$ cat config.mk
export PLATFORM = asap7
export DESIGN_NAME = ahb_lite_master_if
export DESIGN_NICKNAME = d
export VERILOG_FILES = /design/src/rtl/ahb_lite_master_if_pkg.sv /design/src/rtl/ahb_lite_master_if_addr_gen.sv /design/src/rtl/ahb_lite_master_if.sv
export SDC_FILE = /design/constraint.sdc
export NUM_CORES = 1
export LEC_CHECK = 0
export BUFFER_PORTS_ARGS = -buffer_cell BUFx2_ASAP7_75t_R
export CAP_MARGIN = 5
export CELL_PAD_IN_SITES_DETAIL_PLACEMENT = 1
export CELL_PAD_IN_SITES_GLOBAL_PLACEMENT = 1
export CORE_UTILIZATION = 48
export CORNER = TC
export CTS_BUF_LIST = BUFx2_ASAP7_75t_R BUFx4_ASAP7_75t_R BUFx8_ASAP7_75t_R
export DETAILED_ROUTE_END_ITERATION = 16
export GPL_ROUTABILITY_DRIVEN = 0
export GPL_TIMING_DRIVEN = 1
export PLACE_DENSITY_LB_ADDON = 0.1
export SETUP_SLACK_MARGIN = 2.0
export SLEW_MARGIN = 20
export SYNTH_ARGS = -nofsm -noshare
export SYNTH_HDL_FRONTEND = slang
export SYNTH_SLANG_ARGS = --single-unit
$ cat constraint.sdc
# times in ps, capacitances in fF
create_clock -name HCLK -period 1265 [get_ports HCLK]
set_input_delay 253 -clock HCLK [delete_from_list [all_inputs] [get_ports HCLK]]
set_output_delay 253 -clock HCLK [all_outputs]
set_load 2 [all_outputs]
$ cat src/rtl/ahb_lite_master_if_pkg.sv
// Shared AHB-Lite types and constants for the two-slave memory subsystem and its upstream master.
package Definitions;

    localparam int DATAWIDTH        = 32;
    localparam int ADDRWIDTH        = 32;
    localparam int DATATRANFER_SIZE = 3;

    typedef enum logic [2:0] {
        SINGLE = 3'b000,
        INCR   = 3'b001,
        WRAP4  = 3'b010,
        INCR4  = 3'b011,
        WRAP8  = 3'b100,
        INCR8  = 3'b101,
        WRAP16 = 3'b110,
        INCR16 = 3'b111
    } BType_t;

    typedef enum logic [1:0] {
        IDLE   = 2'b00,
        BUSY   = 2'b01,
        NONSEQ = 2'b10,
        SEQ    = 2'b11
    } Trans_t;

    typedef enum logic {
        OKAY  = 1'b0,
        ERROR = 1'b1
    } Response_t;

    typedef enum logic [2:0] {
        M_IDLE,
        M_ADDR,
        M_BURST,
        M_LAST,
        M_ERR
    } MstState_t;

    localparam logic [3:0] HPROT_DEFAULT = 4'b0011;

    // Command context kept for the whole burst: start address drives wrap/linear address generation.
    typedef struct packed {
        logic [ADDRWIDTH-1:0]        base;
        logic [3:0][DATAWIDTH-1:0]   wdata;
    } mst_cmd_t;

    // Only the fixed 4-beat bursts are issued as bursts; everything else degrades to SINGLE.
    function automatic logic [2:0] norm_burst(input logic [2:0] b);
        return (b == INCR4 || b == WRAP4) ? b : 3'(SINGLE);
    endfunction

endpackage

$ cat src/rtl/ahb_lite_master_if_addr_gen.sv
// Beat address for a burst, computed from the start address and beat index (linear or WRAP4).
module ahb_master_addr_gen
    import Definitions::*;
(
    input  logic [ADDRWIDTH-1:0]        base,
    input  logic [DATATRANFER_SIZE-1:0] size,
    input  logic [2:0]                  burst,
    input  logic [1:0]                  beat,
    output logic [ADDRWIDTH-1:0]        addr
);

    logic [ADDRWIDTH-1:0] step;
    logic [ADDRWIDTH-1:0] lin;
    logic [ADDRWIDTH-1:0] wrap_mask;

    always_comb begin
        step      = ADDRWIDTH'(1) << size;
        lin       = base + (ADDRWIDTH'(beat) << size);
        // WRAP4 stays inside the (4 << size)-byte block holding the start address
        wrap_mask = (step << 2) - ADDRWIDTH'(1);
        addr      = lin;
        if (burst == WRAP4)
            addr = (base & ~wrap_mask) | (lin & wrap_mask);
    end

endmodule

$ cat src/rtl/ahb_lite_master_if.sv
// AHB-Lite master: turns one-at-a-time SINGLE/INCR4/WRAP4 commands into pipelined bus transfers.
module ahb_lite_master_if
    import Definitions::*;
(
    input  logic                          HCLK,
    input  logic                          HRESETn,
    input  logic                          cmd_valid,
    output logic                          cmd_ready,
    input  logic [ADDRWIDTH-1:0]          cmd_addr,
    input  logic                          cmd_write,
    input  logic [2:0]                    cmd_burst,
    input  logic [DATATRANFER_SIZE-1:0]   cmd_size,
    input  logic [4*DATAWIDTH-1:0]        cmd_wdata,
    output logic                          rd_valid,
    output logic [DATAWIDTH-1:0]          rd_data,
    output logic                          done,
    output logic                          done_err,
    output logic [ADDRWIDTH-1:0]          HADDR,
    output logic                          HWRITE,
    output logic [DATATRANFER_SIZE-1:0]   HSIZE,
    output logic [2:0]                    HBURST,
    output logic [1:0]                    HTRANS,
    output logic [DATAWIDTH-1:0]          HWDATA,
    output logic                          HMASTLOCK,
    output logic [3:0]                    HPROT,
    input  logic [DATAWIDTH-1:0]          HRDATA,
    input  logic                          HREADY,
    input  logic                          HRESP
);

    MstState_t                    state, state_nx;
    mst_cmd_t                     cmd_q, cmd_nx;
    logic [1:0]                   beat, beat_nx;
    logic                         dp_valid, dp_valid_nx;
    logic                         dp_write, dp_write_nx;
    logic                         dp_last, dp_last_nx;
    logic [ADDRWIDTH-1:0]         haddr_nx, next_addr;
    logic                         hwrite_nx;
    logic [DATATRANFER_SIZE-1:0]  hsize_nx;
    logic [2:0]                   hburst_nx;
    logic [1:0]                   htrans_nx;
    logic [DATAWIDTH-1:0]         hwdata_nx, rd_data_nx;
    logic                         rd_valid_nx, done_nx, done_err_nx;
    logic                         addr_acc, last_beat, err_now;
    logic [1:0]                   beat_inc;

    assign cmd_ready = (state == M_IDLE);
    assign HMASTLOCK = 1'b0;
    assign HPROT     = HPROT_DEFAULT;
    assign beat_inc  = beat + 2'd1;

    ahb_master_addr_gen u_addr_gen (
        .base  (cmd_q.base),
        .size  (HSIZE),
        .burst (HBURST),
        .beat  (beat_inc),
        .addr  (next_addr)
    );

    always_ff @(posedge HCLK) begin
        if (!HRESETn) begin
            state    <= M_IDLE;
            cmd_q    <= '0;
            beat     <= 2'd0;
            dp_valid <= 1'b0;
            dp_write <= 1'b0;
            dp_last  <= 1'b0;
            HADDR    <= '0;
            HWRITE   <= 1'b0;
            HSIZE    <= '0;
            HBURST   <= SINGLE;
            HTRANS   <= IDLE;
            HWDATA   <= '0;
            rd_valid <= 1'b0;
            rd_data  <= '0;
            done     <= 1'b0;
            done_err <= 1'b0;
        end else begin
            state    <= state_nx;
            cmd_q    <= cmd_nx;
            beat     <= beat_nx;
            dp_valid <= dp_valid_nx;
            dp_write <= dp_write_nx;
            dp_last  <= dp_last_nx;
            HADDR    <= haddr_nx;
            HWRITE   <= hwrite_nx;
            HSIZE    <= hsize_nx;
            HBURST   <= hburst_nx;
            HTRANS   <= htrans_nx;
            HWDATA   <= hwdata_nx;
            rd_valid <= rd_valid_nx;
            rd_data  <= rd_data_nx;
            done     <= done_nx;
            done_err <= done_err_nx;
        end
    end

    always_comb begin
        state_nx    = state;
        cmd_nx      = cmd_q;
        beat_nx     = beat;
        dp_valid_nx = dp_valid;
        dp_write_nx = dp_write;
        dp_last_nx  = dp_last;
        haddr_nx    = HADDR;
        hwrite_nx   = HWRITE;
        hsize_nx    = HSIZE;
        hburst_nx   = HBURST;
        htrans_nx   = HTRANS;
        hwdata_nx   = HWDATA;
        rd_valid_nx = 1'b0;
        rd_data_nx  = rd_data;
        done_nx     = 1'b0;
        done_err_nx = 1'b0;

        addr_acc  = HTRANS[1] & HREADY;
        last_beat = (HBURST == SINGLE) || (beat == 2'd3);
        // The ERR state already owns the second error cycle
        err_now   = dp_valid && (HRESP == ERROR) && (state != M_ERR);

        // Data-phase pipeline: an accepted address phase becomes next cycle's data phase
        if (HREADY) begin
            dp_valid_nx = addr_acc;
            if (addr_acc) begin
                dp_write_nx = HWRITE;
                dp_last_nx  = last_beat;
                if (HWRITE)
                    hwdata_nx = cmd_q.wdata[beat];
            end
            if (dp_valid && HRESP == OKAY) begin
                rd_valid_nx = ~dp_write;
                if (!dp_write)
                    rd_data_nx = HRDATA;
                done_nx = dp_last;
            end
        end

        case (state)
            M_IDLE: begin
                if (cmd_valid) begin
                    state_nx     = M_ADDR;
                    htrans_nx    = NONSEQ;
                    haddr_nx     = cmd_addr;
                    hwrite_nx    = cmd_write;
                    hsize_nx     = cmd_size;
                    hburst_nx    = norm_burst(cmd_burst);
                    beat_nx      = 2'd0;
                    cmd_nx.base  = cmd_addr;
                    cmd_nx.wdata = cmd_wdata;
                end
            end
            M_ADDR, M_BURST: begin
                if (HREADY) begin
                    if (last_beat) begin
                        state_nx  = M_LAST;
                        htrans_nx = IDLE;
                    end else begin
                        state_nx  = M_BURST;
                        htrans_nx = SEQ;
                        haddr_nx  = next_addr;
                        beat_nx   = beat_inc;
                    end
                end
            end
            M_LAST: begin
                if (HREADY)
                    state_nx = M_IDLE;
            end
            M_ERR: begin
                if (HREADY) begin
                    state_nx    = M_IDLE;
                    done_nx     = 1'b1;
                    done_err_nx = 1'b1;
                    rd_valid_nx = 1'b0;
                    dp_valid_nx = 1'b0;
                end
            end
            default: state_nx = M_IDLE;
        endcase

        // First error cycle cancels any pending address phase; an ERROR already carrying
        // HREADY=1 is taken as the second cycle and completes the command at once.
        if (err_now) begin
            htrans_nx   = IDLE;
            rd_valid_nx = 1'b0;
            done_nx     = 1'b0;
            if (HREADY) begin
                state_nx    = M_IDLE;
                done_nx     = 1'b1;
                done_err_nx = 1'b1;
                dp_valid_nx = 1'b0;
            end else begin
                state_nx = M_ERR;
            end
        end
    end

endmodule

-- Word-level counts from Yosys, hierarchy flattened
Index checks and enable logic that the tools add are counted.
- input bits: 204
- output and inout port bits: 114
- latch bits: 0
- ROM bits: 0
- register bits: 276
- RAM bits: 0
- word-level logic and storage cells: 108
- memories: 0
- muxes and demuxes: 41
- div/mod/pow operators: 0
- order comparisons: 1
- bitwise operators: 8
- reduce and logical (&&, ||, !) cells: 18
- $mul: 0
- eq/ne operators: 15
- shift operators: 2
- add/subtract/negate cells: 3
- operators by type and width (kind ; number):
    2-to-1 mux 32 bit ; 5
    bitwise AND 32 bit ; 2
    binary-select mux 32 bit (select 2 bit) ; 1
    one-hot mux 32 bit (2 select lines) ; 1
    adder 32 bit ; 1
    inverter 32 bit ; 1
    bitwise OR 32 bit ; 1
    left shift 2 x 3 -> 32 bit ; 1
    subtractor 32 x 1 -> 32 bit, second input constant ; 1
    left shift 1 x 3 -> 30 bit, first input constant ; 1
    2-to-1 mux 1 bit ; 19
    2-to-1 mux 3 bit ; 6
    equality test 3 x 2 -> 1 bit, second input constant ; 5
    2-to-1 mux 2 bit ; 6
    AND reduction 3 bit ; 4
    one-hot mux 3 bit (3 select lines) ; 1
    one-hot mux 2 bit (2 select lines) ; 2
    logical NOT 3 bit ; 2
    inequality test 2 bit, second input constant ; 3
    inequality test 3 bit, second input constant ; 2
    OR reduction 2 bit ; 3
    AND reduction 2 bit ; 2
    AND reduction 4 bit ; 1
    equality test 3 x 1 -> 1 bit, second input constant ; 1
    11 further kinds ; 16

-- Depth between registers and ports, before layout
Gate-level depths: netlist (run 1).
- depth in word-level cells: 9
- depth in mapped cells: 13

-- Hierarchy
A second synthesis (run 1) with hierarchy kept.
- cell total of the unflattened synthesis: 1662
- area, all modules: 208.771 um2
- by module, submodules not included (module ; cells an instance ; area an instance (um2) ; instances):
    ahb_lite_master_if ; 1470 ; 187.207 ; 1
    ahb_master_addr_gen ; 192 ; 21.564 ; 1

-- Worst setup path after synthesis (run 1)
No wires, ideal clock.
- kind: input to register
- from: input port HREADY
- to: register HADDR[17]
- arrival: 466.0 ps
- data required time: 1244.7 ps
- setup slack: 778.8 ps
- cell stages on the path: 8
- cell sequence: BUFx2 AO21x1 AO21x1 AND2x2 NAND2x1 BUFx2 AO32x1 AO22x1
- cells in the longest elaborated chain, start to end: 2
- RTL lines (what ; line ; text):
    from (decl) ; ahb_lite_master_if.sv:27 ; input logic HREADY,
    inequality test 2 bit (no source line) ; - ;
    AND reduction 4 bit (no source line) ; - ;
    to (signal assigned) ; ahb_lite_master_if.sv:85 ; HADDR <= haddr_nx;
    to (decl) ; ahb_lite_master_if.sv:18 ; output logic [ADDRWIDTH-1:0] HADDR,
No other way between the ends.
A chain may end at the register's enable or synchronous reset.

-- Final worst setup path (run 1)
- from: register beat[1]
- to: register HADDR[22]
- cells in the longest elaborated chain, start to end: 9
- elaborated cells on any way between the ends: 13
- those cells by class: 2 x add/sub; 2 x eq/ne; 1 x shift; 4 x mux; 2 x bitwise; 2 x reduce/logical
- RTL lines (what ; line ; text):
    from (decl) ; ahb_lite_master_if.sv:33 ; logic [1:0] beat, beat_nx;
    from (signal assigned) ; ahb_lite_master_if.sv:81 ; beat <= beat_nx;
    adder 2 x 1 -> 2 bit ; ahb_lite_master_if.sv:50 ; assign beat_inc = beat + 2'd1;
    left shift 2 x 3 -> 32 bit ; ahb_lite_master_if_addr_gen.sv:18 ; lin = base + (ADDRWIDTH'(beat) << size);
    adder 32 bit ; ahb_lite_master_if_addr_gen.sv:18 ;
    bitwise AND 32 bit ; ahb_lite_master_if_addr_gen.sv:23 ; addr = (base & ~wrap_mask) | (lin & wrap_mask);
    bitwise OR 32 bit ; ahb_lite_master_if_addr_gen.sv:23 ;
    2-to-1 mux 32 bit ; ahb_lite_master_if_addr_gen.sv:22 ; if (burst == WRAP4)
    2-to-1 mux 32 bit ; ahb_lite_master_if.sv:154 ; if (last_beat) begin
    2-to-1 mux 32 bit ; ahb_lite_master_if.sv:153 ; if (HREADY) begin
    one-hot mux 32 bit (2 select lines) ; ahb_lite_master_if.sv:138 ; case (state)
Several ways; a longest one is shown, not always the timed one. The select of a mux whose other input is x is not followed.

==> flow_metrics.tcl, run 1 <==
set metrics [dict create \
    fin_skew_ps 6.57 \
    worstPathArrival_ps 721 \
    fin_nets 2008 \
    grt_usage 0.118 \
    io_pins 318 \
    cts_resized 0 \
    slew_viol_final 0 \
    vias_per_cell 7.64 \
    cpPeakStageDelay_ps 124 \
    path_clk_slew_ps 15 \
    p_sw_w 0.000243 \
    hold_viol_final 0 \
    row_count 75 \
    tightest_slew_ps 244 \
    drive_above_1_share 0.488 \
    start_util 0.483 \
    cts_max_level 2 \
    final_cell_area_sq_um 227 \
    grt_max_degree 187 \
    use_m3 0.223 \
    synth-xor-area-share 0.0245 \
    seqPwrFrac 0.428 \
    slowest_stage "DFFHQNx1" \
    use_m2 0.281 \
    synth_cells 1571 \
    total_leakage_power_nw 210 \
    cts_max_path_buffers 3 \
    ant_nets 0 \
    p_per_area_nw_per_um2 3570 \
    cts_hold_buffers 0 \
    ys_types 42 \
    final_cells 1977 \
    die_w_um 22.3 \
    wl_per_cell_um 2.53 \
    ys.flop_type "DFFHQNx1" \
    relSlewSlack 0.238 \
    syn_area_per_cell_sq_um 0.126 \
    grt_busiest_layer "M2" \
    ys_seq_area_frac 0.404 \
    synth_compound_area_frac 0.267 \
    clock.fmax_mhz 1570 \
    drv_cap 0 \
    p_sw_frac 0.300 \
    dpl_cell_area_sq_um 217 \
    rsz0062_at_grt "no" \
    pre_cts_slack_ps 602 \
    worstSkewPairLatency_ps 97 \
    cp-start-kind "flip-flop" \
    grt_pass1_wl_mm 7.66 \
    yosys.area_share.adder 0.00301 \
    drtPass1Iterations 5 \
    p_comb_frac 0.294 \
    cts_tree "done" \
    synth_area_leaders "DFFHQNx1, OA211x2, NAND2x1" \
    first_iter_violations 356 \
    finalWirelength_mm 5.01 \
    grt_util_m4 0.0438 \
    portBuffers 311 \
    coreArea_sq_um 411 \
    drc 0 \
    critical_path.cell_chain "BUFx3 > AND2x2 > XNOR2x2 > OR2x2 > FAx1 > INVx1 > NOR3x1 > AO221x1 > AND4x2 > NOR2x2 > OR5x1 > XOR2x2 > AO22x2" \
    clock_power_share 0.278 \
    ys_ff_latch 275 \
    fin_crit_ps 637 \
    netlist_area_sq_um 198 \
    cts_buffers 35 \
    critPathKind "reg2reg" \
    finalSetupViolCount 0 \
    area_growth_pct 14.5 \
    cts_setup_buffers 0 \
    crit_path_end_kind "flip-flop" \
    synth_top_cell_area_share 0.404 \
    overflow 0 \
    worst-path-max-fanout 22 \
    die_area_sq_um 499 \
    grt_pass1_vias 14200 \
    async_flop_share 0 \
    cp_data_required_time_ps 1349 \
    dp.cells 1912 \
    p_int_w 0.000568 \
    synth_comb_area_leader "compound AO/OA/AOI/OAI gates" \
    yosysWarnings 1 \
    layout_setup_ws_ps 628 \
    clock_sink_count 275 \
    fin_tns_setup_ps 0 \
    hold_path_class "reg2reg" \
    utilization 0.552 \
    yosys.area_share.simple 0.208 \
    outcome "completed" \
    dpl.hpwl_mm 3.41 \
    peakVddDrop_mv 1.05 \
    period_share 0.503 \
    yosys.area.top_type "DFFHQNx1" \
    die_y_um 22.3 \
    diodes 0 \
    cts_root_buffer "BUFx4" \
    num_vias 15100 \
]
[metal layers]
metal  part of all wire  wire length, um
M3                 0.45             2260
M4                0.094              473
M2                 0.42             2080
M6                    0                0
M7                    0                0
M5                0.039              197
[flip-flops by register name, summed over array words and instances, names as in the netlist, 2 cells and up]
register and flops:
state 3, HSIZE 3, rd_data 32, HBURST 2, cmd_q 160, HADDR 32
HWDATA 32, beat 2, HTRANS 2
[final timing paths]
kind         slack (ps)  cells past startpoint        end      from
max                 628                     13  HADDR[22]   beat[1]
min reg2reg          71                      2   dp_write  dp_write
max reg2reg         628                     13  HADDR[22]   beat[1]
min                  71                      2   dp_write  dp_write
[through the flow]
| stage | hold WS, ps | power [W] |
|---|---|---|
| 2_1_floorplan | 64.1 | 0.000549 |
| 3_3_place_gp | 67.8 | 0.000590 |
| 3_5_place_dp | 69.9 | 0.000592 |
| 4_1_cts | 70.0 | 0.000813 |
| 5_1_grt | 71.4 | 0.000837 |
| 6_report | 70.8 | 0.000812 |
[cell usage after synthesis (2+ instances only)]
master and instances:
OA31x2 2, AO21x1 97, BUFx4f 2, OR4x1 22, OA211x2 290, AND3x1 25, NOR3x1 3, AND2x2 18
DFFHQNx1 275, OR5x1 4, AND5x1 4, AO221x1 10, XNOR2x2 14, AO31x2 2, INVx1 199, OR3x1 29
AO211x2 2, OAI21x1 11, AO22x2 2, NAND3x1 2, BUFx2 128, OA21x2 31, AOI21x1 6, AO22x1 7
XOR2x2 13, BUFx3 2, XNOR2x1 2, AND4x1 9, NOR2x1 46, OR2x2 126, MAJx2 3, AO32x1 11
NAND2x1 165
[critical path: cells and delay by family, from the launching register on]
kind                       cells  cell delay (ps)
buffers and inverters          2               85
and+or+nand+nor                6              210
xor gates and xnor gates       2               92
AOI/OAI and AO/OA              2               55
adders and majority gates      1               37
DFF                            1              124
[cell families (layout without fill, tap and decap cells)]
family | count (synthesis) | count (layout)
compound gates | 472 | 472
xor+xnor | 30 | 30
fa+ha+maj | 4 | 4
buf+inv | 331 | 583
flops | 275 | 275
other cells | 2 | 6
simple gates | 457 | 457
[power by group through the flow]
stage | logic [W] | registers (W) | clock network, W
after floorplan | 0.000202 | 0.000347 | 0
after global placement | 0.000234 | 0.000355 | 0
after detailed placement | 0.000236 | 0.000356 | 0
after CTS | 0.000237 | 0.000348 | 0.000228
after global routing | 0.000251 | 0.000349 | 0.000237
final | 0.000239 | 0.000347 | 0.000226
[final cells by class]
cell class | count | area (sq um)
fillers | 2945 | 184
well taps | 150 | 4.37
multi-input cells | 963 | 99.7
clock buffers | 59 | 8.94
flip-flops and latches | 275 | 80.2
inverters | 199 | 8.70
clock inverters | 2 | 0.131
tie cells | 6 | 0.262
repair buffers | 323 | 24.8
[cell usage in the layout (no fill, tap or decap), types with 3 or more instances in the layout]
cell type | Yosys | final
BUFx2 | 128 | 320
OA211x2 | 290 | 290
DFFHQNx1 | 275 | 274
INVx1 | 199 | 199
NAND2x1 | 165 | 165
OR2x2 | 126 | 126
AO21x1 | 97 | 97
NOR2x1 | 46 | 46
BUFx8 | 0 | 44
OA21x2 | 31 | 31
OR3x1 | 29 | 29
AND3x1 | 25 | 25
OR4x1 | 22 | 22
AND2x2 | 18 | 18
XNOR2x2 | 14 | 14
XOR2x2 | 13 | 13
OAI21x1 | 11 | 11
AO32x1 | 11 | 11
AO221x1 | 10 | 10
AND4x1 | 9 | 9
AO22x1 | 7 | 7
AOI21x1 | 6 | 6
BUFx4 | 0 | 6
BUFx6f | 0 | 6
OR5x1 | 4 | 4
AND5x1 | 4 | 4
TIELOx1 | 1 | 4
BUFx3 | 2 | 4
NOR3x1 | 3 | 3
MAJx2 | 3 | 3
Note: power is estimated with default switching activity, not from simulation.
==> run 2: changes to the inputs <==
- CORE_UTILIZATION: 48 -> 45
- clock period: 1265 -> 627 ps (I/O delays scaled with it)
==> flow_metrics.tcl, run 2 (synthesized netlist as in run 1, its figures left out) <==
set metrics [dict create \
    cts_root_buffer "BUFx4" \
    coreArea_sq_um 436 \
    clock_sink_count 275 \
    cts_resized 0 \
    grt_max_degree 160 \
    layout_commonest_cell "BUFx2" \
    p_per_area_nw_per_um2 7180 \
    relSlewSlack 0.182 \
    num_vias 15100 \
    overflow 0 \
    finalSetupViolCount 0 \
    grt_usage 0.113 \
    portBuffers 311 \
    fin_nets 2015 \
    first_iter_violations 402 \
    min-delay-start "cmd_wdata[49]" \
    totalPowerFinal_w 0.00164 \
    row_count 77 \
    outcome "completed" \
    wl_per_cell_um 2.55 \
    total_leakage_power_nw 212 \
    cp-start-kind "flip-flop" \
    rr_startpoint "beat[0]" \
    worst-path-max-fanout 22 \
    whs_path_depth 2 \
    area_growth_pct 15.0 \
    worstSkewPairLatency_ps 99 \
    fin_skew_ps 6.86 \
    drv_cap 0 \
    path_clk_slew_ps 17 \
    crit_path_end_kind "flip-flop" \
    critPathKind "reg2reg" \
    largest_reg_flops 160 \
    dpl_cell_area_sq_um 218 \
    finalWirelength_mm 5.06 \
    crit_path_start "beat[0]" \
    cts_max_level 2 \
    hold_path_class "in2reg" \
    ant_nets 0 \
    peakVddDrop_mv 2.79 \
    drtPass1Iterations 6 \
    vias_per_cell 7.58 \
    die_y_um 23.0 \
    layout_common_cells "BUFx2, OA211x2, DFFHQNx1" \
    drc 0 \
    die_area_sq_um 529 \
    grt_pass1_wl_mm 7.74 \
    die_w_um 23.0 \
    fin_tns_setup_ps 0 \
    io_pins 318 \
    drive_above_1_share 0.491 \
    cts_hold_buffers 0 \
    grt_pass1_vias 14200 \
    cts_max_path_buffers 3 \
    slew_viol_final 0 \
    fin_crit_ps 526 \
    layout_setup_ws_ps 101 \
    start_util 0.456 \
    final_cell_area_sq_um 228 \
    clock.fmax_mhz 1900 \
    period_share 0.839 \
    cp_data_required_time_ps 709 \
    top_register "cmd_q" \
    cts_tree "done" \
    dpl.hpwl_mm 3.49 \
    cts_buffers 36 \
    worstPathArrival_ps 608 \
    pre_cts_slack_ps 106 \
    tightest_slew_ps 262 \
    ff2ff_path_depth 12 \
    diodes 0 \
    rsz0062_at_grt "no" \
    hold_viol_final 0 \
    cts_setup_buffers 0 \
]
run 2: stage by stage:
stage               std cells   util  hold WS (ps)
floorplan                1575      -          64.1
global placement         1923  0.500          66.3
detailed placement       1923  0.500          67.9
CTS                      1985  0.521          51.2
global route             1988  0.524          47.3
finish                   1988  0.524          57.5
run 2: cell type report:
cell class              instances  area, sq um
fillers                      3089          207
multi-input cells             963         99.7
flip-flops and latches        275         80.2
repair buffers                329         25.7
clock buffers                  58         8.76
inverters                     199         8.70
well taps                     154         4.49
clock inverters                 4        0.306
tie cells                       6        0.262
run 2: per-layer routing:
metal | GRT usage | vias up | wire [um]
M4 | 0.0430 | 198 | 482
M6 | 0 | 0 | 0
M5 | 0.0300 | 0 | 193
M3 | 0.215 | 812 | 2310
M2 | 0.265 | 8223 | 2070
M7 | 0 | - | 0
M1 | - | 5839 | -
run 2: report_power, final:
group          internal [W]  total, W  switching [W]
Clock              0.000262  0.000453       0.000191
Sequential         0.000643  0.000693      0.0000501
Combinational      0.000241  0.000492       0.000251
run 2: critical path, stage by stage (launching register included):
cell and delay (ps):
DFFHQNx3 72, BUFx3 47, NAND2x1 41, OR3x1 45, FAx1 41, INVx1 22, NOR3x1 18, AO221x1 36
AND4x2 45, NOR2x2 25, OR5x1 52, XOR2x2 35, AO22x2 22
run 2: worst paths after layout:
| kind | end | slack, ps |
|---|---|---|
| max | HADDR[22] | 101 |
| min | cmd_q[49] | 58 |
| max reg2reg | HADDR[22] | 101 |
| min reg2reg | dp_write | 68 |
